`config.mk`:
```
export PLATFORM = ihp-sg13g2
export DESIGN_NAME = kmkz_dbg_uart_bridge
export DESIGN_NICKNAME = d
export VERILOG_FILES = /design/src/rtl/kmkz_dbg_pkg.sv /design/src/rtl/kmkz_dbg_uart_bridge_if.sv /design/src/rtl/kmkz_uart_phy.sv /design/src/rtl/kmkz_dbg_uart_bridge.sv
export SDC_FILE = /design/constraint.sdc
export NUM_CORES = 1
export LEC_CHECK = 0
export BUFFER_PORTS_ARGS = -buffer_cell sg13g2_buf_2
export CAP_MARGIN = 25
export CORE_MARGIN = 22
export CORE_UTILIZATION = 55
export DETAILED_ROUTE_END_ITERATION = 8
export PLACE_DENSITY_LB_ADDON = 0.2
export SLEW_MARGIN = 20
export SYNTH_ARGS = -nofsm -noshare
export SYNTH_HDL_FRONTEND = slang
export SYNTH_SLANG_ARGS = --single-unit
```
`constraint.sdc`:
```
create_clock -name clk_i -period 2.13 [get_ports clk_i]
set_input_delay 0.213 -clock clk_i [delete_from_list [all_inputs] [get_ports clk_i]]
set_output_delay 0.213 -clock clk_i [all_outputs]
set_load 0.02 [all_outputs]
```
`src/rtl/kmkz_dbg_pkg.sv`:
```
// Shared types and constants for the debug UART bridge.
// Holds FSM encoding, command layout, notify byte, default divider.
package kmkz_dbg_pkg;

  typedef enum logic [2:0] {
    ST_IDLE      = 3'd0,
    ST_WAIT_DATA = 3'd1,
    ST_STROBE    = 3'd2,
    ST_CAPTURE   = 3'd3,
    ST_TX_BUSY   = 3'd4
  } state_t;

  localparam int         CMD_WR_BIT  = 7;
  localparam logic [7:0] NOTIFY_BYTE = 8'hA5;
  localparam int         DEF_CLK_DIV = 868;

endpackage

```
`src/rtl/kmkz_dbg_uart_bridge_if.sv`:
```
// Byte-level handshake between the bridge FSM and the UART phy.
// master = command FSM side, slave = serialiser side.
interface kmkz_dbg_uart_bridge_if;

  logic [7:0] rx_dat;
  logic       rx_vld;
  logic       rx_ack;
  logic [7:0] tx_dat;
  logic       tx_load;
  logic       tx_busy;

  modport master (
    input  rx_dat, rx_vld, tx_busy,
    output rx_ack, tx_dat, tx_load
  );

  modport slave (
    output rx_dat, rx_vld, tx_busy,
    input  rx_ack, tx_dat, tx_load
  );

endinterface

```
`src/rtl/kmkz_uart_phy.sv`:
```
// 8N1 UART serialiser/deserialiser with a one-byte RX holding register.
// RX arms only after one full bit time of idle-high line.
module kmkz_uart_phy
  import kmkz_dbg_pkg::*;
#(
  parameter int g_clk_div = DEF_CLK_DIV
) (
  input  logic clk_i,
  input  logic rst_n_i,
  input  logic rxd,
  output logic txd,
  kmkz_dbg_uart_bridge_if.slave link
);

  localparam int CW = $clog2(g_clk_div + 1);
  localparam logic [CW-1:0] DIV_M1 = CW'(g_clk_div - 1);
  localparam logic [CW-1:0] HALF   = CW'(g_clk_div / 2);

  logic [2:0]    sync;
  logic          rx_line;
  logic          rx_prev;
  logic          armed;
  logic [CW-1:0] arm_cnt;
  logic          rx_busy;
  logic [CW-1:0] rx_cnt;
  logic [3:0]    rx_bit;
  logic [7:0]    rx_sh;
  logic [7:0]    rx_hold;
  logic          rx_full;
  logic          rx_smp;
  logic          rx_wrap;
  logic          rx_done;

  logic          tx_busy;
  logic [CW-1:0] tx_cnt;
  logic [3:0]    tx_bit;
  logic [8:0]    tx_sh;
  logic          txd_q;

  assign rx_line = sync[1];
  assign rx_prev = sync[2];
  assign rx_smp  = rx_busy && (rx_cnt == HALF);
  assign rx_wrap = (rx_cnt == DIV_M1);
  assign rx_done = rx_smp && (rx_bit == 4'd9) && rx_line;

  always_ff @(posedge clk_i or negedge rst_n_i) begin
    if (!rst_n_i) sync <= 3'b111;
    else          sync <= {sync[1:0], rxd};
  end

  always_ff @(posedge clk_i or negedge rst_n_i) begin
    if (!rst_n_i) begin
      armed   <= 1'b0;
      arm_cnt <= '0;
    end else if (!armed) begin
      if (!rx_line)              arm_cnt <= '0;
      else if (arm_cnt == DIV_M1) armed  <= 1'b1;
      else                       arm_cnt <= arm_cnt + 1'b1;
    end
  end

  // Bit 0 is the start bit (re-checked mid-bit), 1..8 data, 9 stop.
  always_ff @(posedge clk_i or negedge rst_n_i) begin
    if (!rst_n_i) begin
      rx_busy <= 1'b0;
      rx_cnt  <= '0;
      rx_bit  <= '0;
      rx_sh   <= '0;
    end else if (!rx_busy) begin
      if (armed && rx_prev && !rx_line) begin
        rx_busy <= 1'b1;
        rx_cnt  <= CW'(1);
        rx_bit  <= '0;
      end
    end else begin
      rx_cnt <= rx_wrap ? '0 : rx_cnt + 1'b1;
      if (rx_wrap) rx_bit <= rx_bit + 1'b1;
      if (rx_smp) begin
        unique case (1'b1)
          (rx_bit == 4'd0): if (rx_line) rx_busy <= 1'b0;
          (rx_bit == 4'd9): rx_busy <= 1'b0;
          default:          rx_sh <= {rx_line, rx_sh[7:1]};
        endcase
      end
    end
  end

  always_ff @(posedge clk_i or negedge rst_n_i) begin
    if (!rst_n_i) begin
      rx_hold <= '0;
      rx_full <= 1'b0;
    end else if (rx_done && (!rx_full || link.rx_ack)) begin
      rx_hold <= rx_sh;
      rx_full <= 1'b1;
    end else if (link.rx_ack) begin
      rx_full <= 1'b0;
    end
  end

  assign link.rx_dat = rx_hold;
  assign link.rx_vld = rx_full;

  always_ff @(posedge clk_i or negedge rst_n_i) begin
    if (!rst_n_i) begin
      tx_busy <= 1'b0;
      tx_cnt  <= '0;
      tx_bit  <= '0;
      tx_sh   <= '1;
      txd_q   <= 1'b1;
    end else if (!tx_busy) begin
      if (link.tx_load) begin
        tx_busy <= 1'b1;
        tx_sh   <= {1'b1, link.tx_dat};
        txd_q   <= 1'b0;
        tx_cnt  <= '0;
        tx_bit  <= '0;
      end
    end else if (tx_cnt == DIV_M1) begin
      tx_cnt <= '0;
      if (tx_bit == 4'd9) begin
        tx_busy <= 1'b0;
        txd_q   <= 1'b1;
      end else begin
        tx_bit <= tx_bit + 1'b1;
        txd_q  <= tx_sh[0];
        tx_sh  <= {1'b1, tx_sh[8:1]};
      end
    end else begin
      tx_cnt <= tx_cnt + 1'b1;
    end
  end

  assign txd          = txd_q;
  assign link.tx_busy = tx_busy;

endmodule

```
`src/rtl/kmkz_dbg_uart_bridge.sv`:
```
// Host UART to debug-register bridge: command byte, optional data byte, read reply.
// Define KMKZ_DBG_UART_IRQ_NOTIFY_EN to send 0xA5 on dbg_irq_i rising edges.
module kmkz_dbg_uart_bridge
  import kmkz_dbg_pkg::*;
#(
  parameter int g_clk_div    = DEF_CLK_DIV,
  parameter int g_rx_timeout = 1000000
) (
  input  logic       clk_i,
  input  logic       rst_n_i,
  input  logic       uart_rxd_i,
  output logic       uart_txd_o,
  output logic [6:0] dbg_adr_o,
  output logic [7:0] dbg_dat_o,
  output logic       dbg_stb_o,
  output logic       dbg_we_o,
  input  logic [7:0] dbg_dat_i,
  input  logic       dbg_irq_i
);

  localparam int TW = $clog2(g_rx_timeout + 1);
  localparam logic [TW-1:0] TO_M1 = TW'(g_rx_timeout - 1);

  kmkz_dbg_uart_bridge_if link ();

  kmkz_uart_phy #(.g_clk_div(g_clk_div)) u_phy (
    .clk_i   (clk_i),
    .rst_n_i (rst_n_i),
    .rxd     (uart_rxd_i),
    .txd     (uart_txd_o),
    .link    (link.slave)
  );

  state_t        state;
  state_t        nxt;
  logic [6:0]    cmd_adr;
  logic [TW-1:0] to_cnt;
  logic          pend;
  logic          notify_go;
  logic          to_exp;

  logic          rx_ack;
  logic          tx_load;
  logic [7:0]    tx_dat;
  logic          ld_cmd;
  logic          ld_rd;
  logic          ld_wr;
  logic          pend_clr;

  assign notify_go = pend && !link.tx_busy;
  assign to_exp    = (to_cnt == TO_M1);

  always_ff @(posedge clk_i or negedge rst_n_i) begin
    if (!rst_n_i) state <= ST_IDLE;
    else          state <= nxt;
  end

  always_comb begin
    nxt = state;
    unique case (state)
      ST_IDLE: begin
        if (notify_go)
          nxt = ST_TX_BUSY;
        else if (link.rx_vld)
          nxt = link.rx_dat[CMD_WR_BIT] ? ST_WAIT_DATA : ST_STROBE;
      end
      ST_WAIT_DATA: begin
        if (link.rx_vld) nxt = ST_STROBE;
        else if (to_exp) nxt = ST_IDLE;
      end
      ST_STROBE:  nxt = dbg_we_o ? ST_IDLE : ST_CAPTURE;
      ST_CAPTURE: nxt = ST_TX_BUSY;
      ST_TX_BUSY: if (!link.tx_busy) nxt = ST_IDLE;
      default:    nxt = ST_IDLE;
    endcase
  end

  always_comb begin
    rx_ack   = 1'b0;
    tx_load  = 1'b0;
    tx_dat   = '0;
    ld_cmd   = 1'b0;
    ld_rd    = 1'b0;
    ld_wr    = 1'b0;
    pend_clr = 1'b0;
    dbg_stb_o = 1'b0;
    unique case (state)
      ST_IDLE: begin
        if (notify_go) begin
          tx_load  = 1'b1;
          tx_dat   = NOTIFY_BYTE;
          pend_clr = 1'b1;
        end else if (link.rx_vld) begin
          rx_ack = 1'b1;
          ld_cmd = link.rx_dat[CMD_WR_BIT];
          ld_rd  = !link.rx_dat[CMD_WR_BIT];
        end
      end
      ST_WAIT_DATA: begin
        rx_ack = link.rx_vld;
        ld_wr  = link.rx_vld;
      end
      ST_STROBE: dbg_stb_o = 1'b1;
      ST_CAPTURE: begin
        tx_load = 1'b1;
        tx_dat  = dbg_dat_i;
      end
      default: ;
    endcase
  end

  assign link.rx_ack  = rx_ack;
  assign link.tx_load = tx_load;
  assign link.tx_dat  = tx_dat;

  // Bus outputs change only when an access is launched.
  always_ff @(posedge clk_i or negedge rst_n_i) begin
    if (!rst_n_i) begin
      cmd_adr   <= '0;
      dbg_adr_o <= '0;
      dbg_dat_o <= '0;
      dbg_we_o  <= 1'b0;
    end else begin
      if (ld_cmd) cmd_adr <= link.rx_dat[6:0];
      if (ld_rd) begin
        dbg_adr_o <= link.rx_dat[6:0];
        dbg_we_o  <= 1'b0;
      end
      if (ld_wr) begin
        dbg_adr_o <= cmd_adr;
        dbg_dat_o <= link.rx_dat;
        dbg_we_o  <= 1'b1;
      end
    end
  end

  always_ff @(posedge clk_i or negedge rst_n_i) begin
    if (!rst_n_i)                   to_cnt <= '0;
    else if (state == ST_WAIT_DATA) to_cnt <= to_cnt + 1'b1;
    else                            to_cnt <= '0;
  end

`ifdef KMKZ_DBG_UART_IRQ_NOTIFY_EN
  logic irq_q;

  // A new edge in the same cycle as the clear re-arms the flag.
  always_ff @(posedge clk_i or negedge rst_n_i) begin
    if (!rst_n_i) begin
      irq_q <= 1'b0;
      pend  <= 1'b0;
    end else begin
      irq_q <= dbg_irq_i;
      if (dbg_irq_i && !irq_q) pend <= 1'b1;
      else if (pend_clr)       pend <= 1'b0;
    end
  end
`else
  logic unused_notify;

  assign pend          = 1'b0;
  assign unused_notify = dbg_irq_i ^ pend_clr;
`endif

endmodule

```
==> out/qor.yml <==
sta:
  skew_ns: 0.0115
  period_needed_ns: 1.49
  holdWs_ns: 0.0106
  setup_viol: 0
  fmax_mhz: 671
  min_period_over_period_pct: 69.9
  tightest_slew_ns: 0.538
  final-max-slew-violation-count: 0
  rsz0062_at_grt: "no"
  drv_fanout: 1
  hold_viol_final: 0
  slew_headroom_pct: 78.6
  setup_tns_ns: 0
grt:
  grt_most_used_layer: "Metal2"
  gr-usage-metal2_pct: 17.7
  antenna_found_initial: 0
  metal4_usage_pct: 0
  track_usage_pct: 6.80
  grt_pass1_wl_um: 27300
  grt_max_degree: 17
  grtUsagemetal3_pct: 10.4
  overflow: 0
  grt_pass1_vias: 4481
synth:
  ys_seq_area_share_pct: 53.3
  synth.distinct_cells: 31
  synth_seq_cells: 116
  synth_nets: 589
  syn_area_per_cell_um2: 18.5
  synthCells: 577
  yosys_warnings: 1
  netlist_area_mm2: 0.0107
clock_network:
  cts_tree: "done"
  clockBufferDepth: 3
  cts_resized: 0
  insertion_delay_ns: 0.36
  numCtsBuffers: 49
  cts_root_buf: "buf_8"
  clk_pin_slew_ns: 0.02
  cts_max_level: 5
  cts.sinks: 116
die:
  ios: 30
  core_mm2: 0.0189
  fp.dieW_um: 183
  num_tap_cells: 0
  die_y_um: 183
  dieArea_mm2: 0.0336
  rows: 36
  initial_core_util_pct: 56.5
status:
  status: "finished with violations"
  violations: "max-fanout violations"
placement:
  gp_congestion: 0.505
  port_buffers: 28
  hpwl_um: 11500
critical_path:
  crit_chain: "buf_1 > nand2b_1 > nor2_1 > buf_1 > mux2_1 > mux2_1"
  cp_top_family: "buffers and inverters"
  cp_max_fo: 8
  worstPathArrival_ns: 1.72
  cpMaxStageDelayCell: "buf_1"
  cp_num_buf_inv: 2
  slowest_delay_ns: 0.30
  critPathKind: "reg2reg"
  end_kind: "flop"
  cp.required_ns: 2.36
  start_kind: "flop"
drt:
  vias: 4290
  drtIter0Drc: 203
  viasPerCell: 6.43
  route.detailed.drc: 0
  postRouteAntennaNets: 0
  wl_per_cell_um: 24.5
  wirelength_um: 16300
  first_pass_iters: 4
cells_and_area:
  n_antenna_cell: 0
  area_delta_synth_final_pct: 16.2
  final_nets: 669
  final_common_cell: "dfrbpq_1"
  drive_gt1_share_pct: 12.9
  mostFrequentLayoutCells: "dfrbpq_1, nor2_1, mux2_1"
power:
  vdd_drop_max_uv: 7950
  p_per_area_mw_per_mm2: 492
  p_leak_nw: 501
min_path:
  min_path_type: "in2reg"
run:
  max_cap_viol_count: 0
-- worst register-to-register path: stages, from the launching register on --
cell,delay [ns]
dfrbpq_1,0.19
buf_1,0.14
nand2b_1,0.13
nor2_1,0.28
buf_1,0.30
mux2_1,0.22
mux2_1,0.11
-- final cells by class --
cell class              instances  area, um^2
fillers                       855        6490
repair buffers                 75         640
clock buffers                  49        1500
multi-input cells             389        4350
clock inverters                12        65.3
inverters                      26         142
flip-flops and latches        116        5680
-- metrics by stage --
stage | util [%] | setup slack [ns] | power [mW] | area (um^2) | instances
5_1_grt | 65.6 | 0.551 | 6.25 | 12400 | 667
2_1_floorplan | - | 1.04 | 2.97 | 10700 | 577
3_3_place_gp | 56.9 | 0.669 | 3.01 | 10800 | 602
6_report | 65.6 | 0.641 | 6.09 | 12400 | 667
3_5_place_dp | 56.9 | 0.664 | 3.01 | 10800 | 602
4_1_cts | 65.6 | 0.648 | 6.12 | 12400 | 667
-- where the power goes --
| part | internal (mW) | switching (mW) |
|---|---|---|
| combinational | 0.0186 | 0.0353 |
| sequential | 2.94 | 0.00522 |
| clock | 2.24 | 0.859 |
-- kinds of logic after synthesis --
logic type / count (synthesis) / synth area share [%]
muxes: 56 / 9.53
DFF: 116 / 53.3
and+or+nand+nor: 236 / 20.7
xor gates and xnor gates: 26 / 3.54
AOI/OAI and AO/OA: 71 / 6.99
buffers and inverters: 72 / 5.89
-- worst paths after layout --
kind                                from         endpoint  slack (ns)  cells after the start
max                             state[1]     dbg_adr_o[6]        0.64                      6
min                         dbg_dat_i[4]   u_phy.tx_sh[4]        0.01                      2
max reg2reg                     state[1]     dbg_adr_o[6]        0.64                      6
min reg2reg                u_phy.sync[0]    u_phy.sync[1]        0.19                      0
max in group asynchronous        rst_n_i       to_cnt[19]        1.40                      4
min in group asynchronous        rst_n_i  u_phy.rx_cnt[3]        0.11                      1
-- flip-flops by register name (all words and copies together) (netlist names), 8 cells and up --
signal	count
dbg_dat_o	8
to_cnt	20
u_phy.arm_cnt	10
u_phy.link.rx_dat	8
u_phy.rx_cnt	10
u_phy.rx_sh	8
u_phy.tx_cnt	10
u_phy.tx_sh	8
-- timing repair --
item / CTS / global route
endpoints found under the setup margin: 0 / 0
hold endpoints to repair: 4 / 0
hold buffers: 4 / 0
setup buffers: 0 / 0
-- cells in the mapped netlist, drive strengths merged --
cell type / n / area share (%)
dfrbpq: 116 / 53
nand3b: 6 / 0.71
or2: 4 / 0.34
nand2b: 12 / 1.0
nand4: 24 / 2.5
nor3: 20 / 1.7
or4: 5 / 0.68
xor2: 7 / 0.95
buf: 46 / 4.6
inv: 26 / 1.3
nand3: 32 / 2.7
nor2: 57 / 3.9
o21ai: 30 / 2.6
a22oi: 6 / 0.61
nor2b: 7 / 0.60
and3: 4 / 0.48
or3: 4 / 0.48
a21oi: 15 / 1.3
nor4: 17 / 2.0
and4: 5 / 0.68
mux2: 56 / 9.5
a21o: 10 / 1.2
xnor2: 19 / 2.6
and2: 16 / 1.4
nand2: 23 / 1.6
a221oi: 10 / 1.4
-- metal layers --
| metal | vias up | wire length (um) | part of all wire [%] |
|---|---|---|---|
| Metal1 | 2291 | - | - |
| Metal5 | - | 29 | 0.18 |
| Metal2 | 1935 | 9060 | 56 |
| Metal3 | 62 | 6900 | 42 |
| Metal4 | 2 | 321 | 2.0 |
Power figures use the tool's default switching activity.
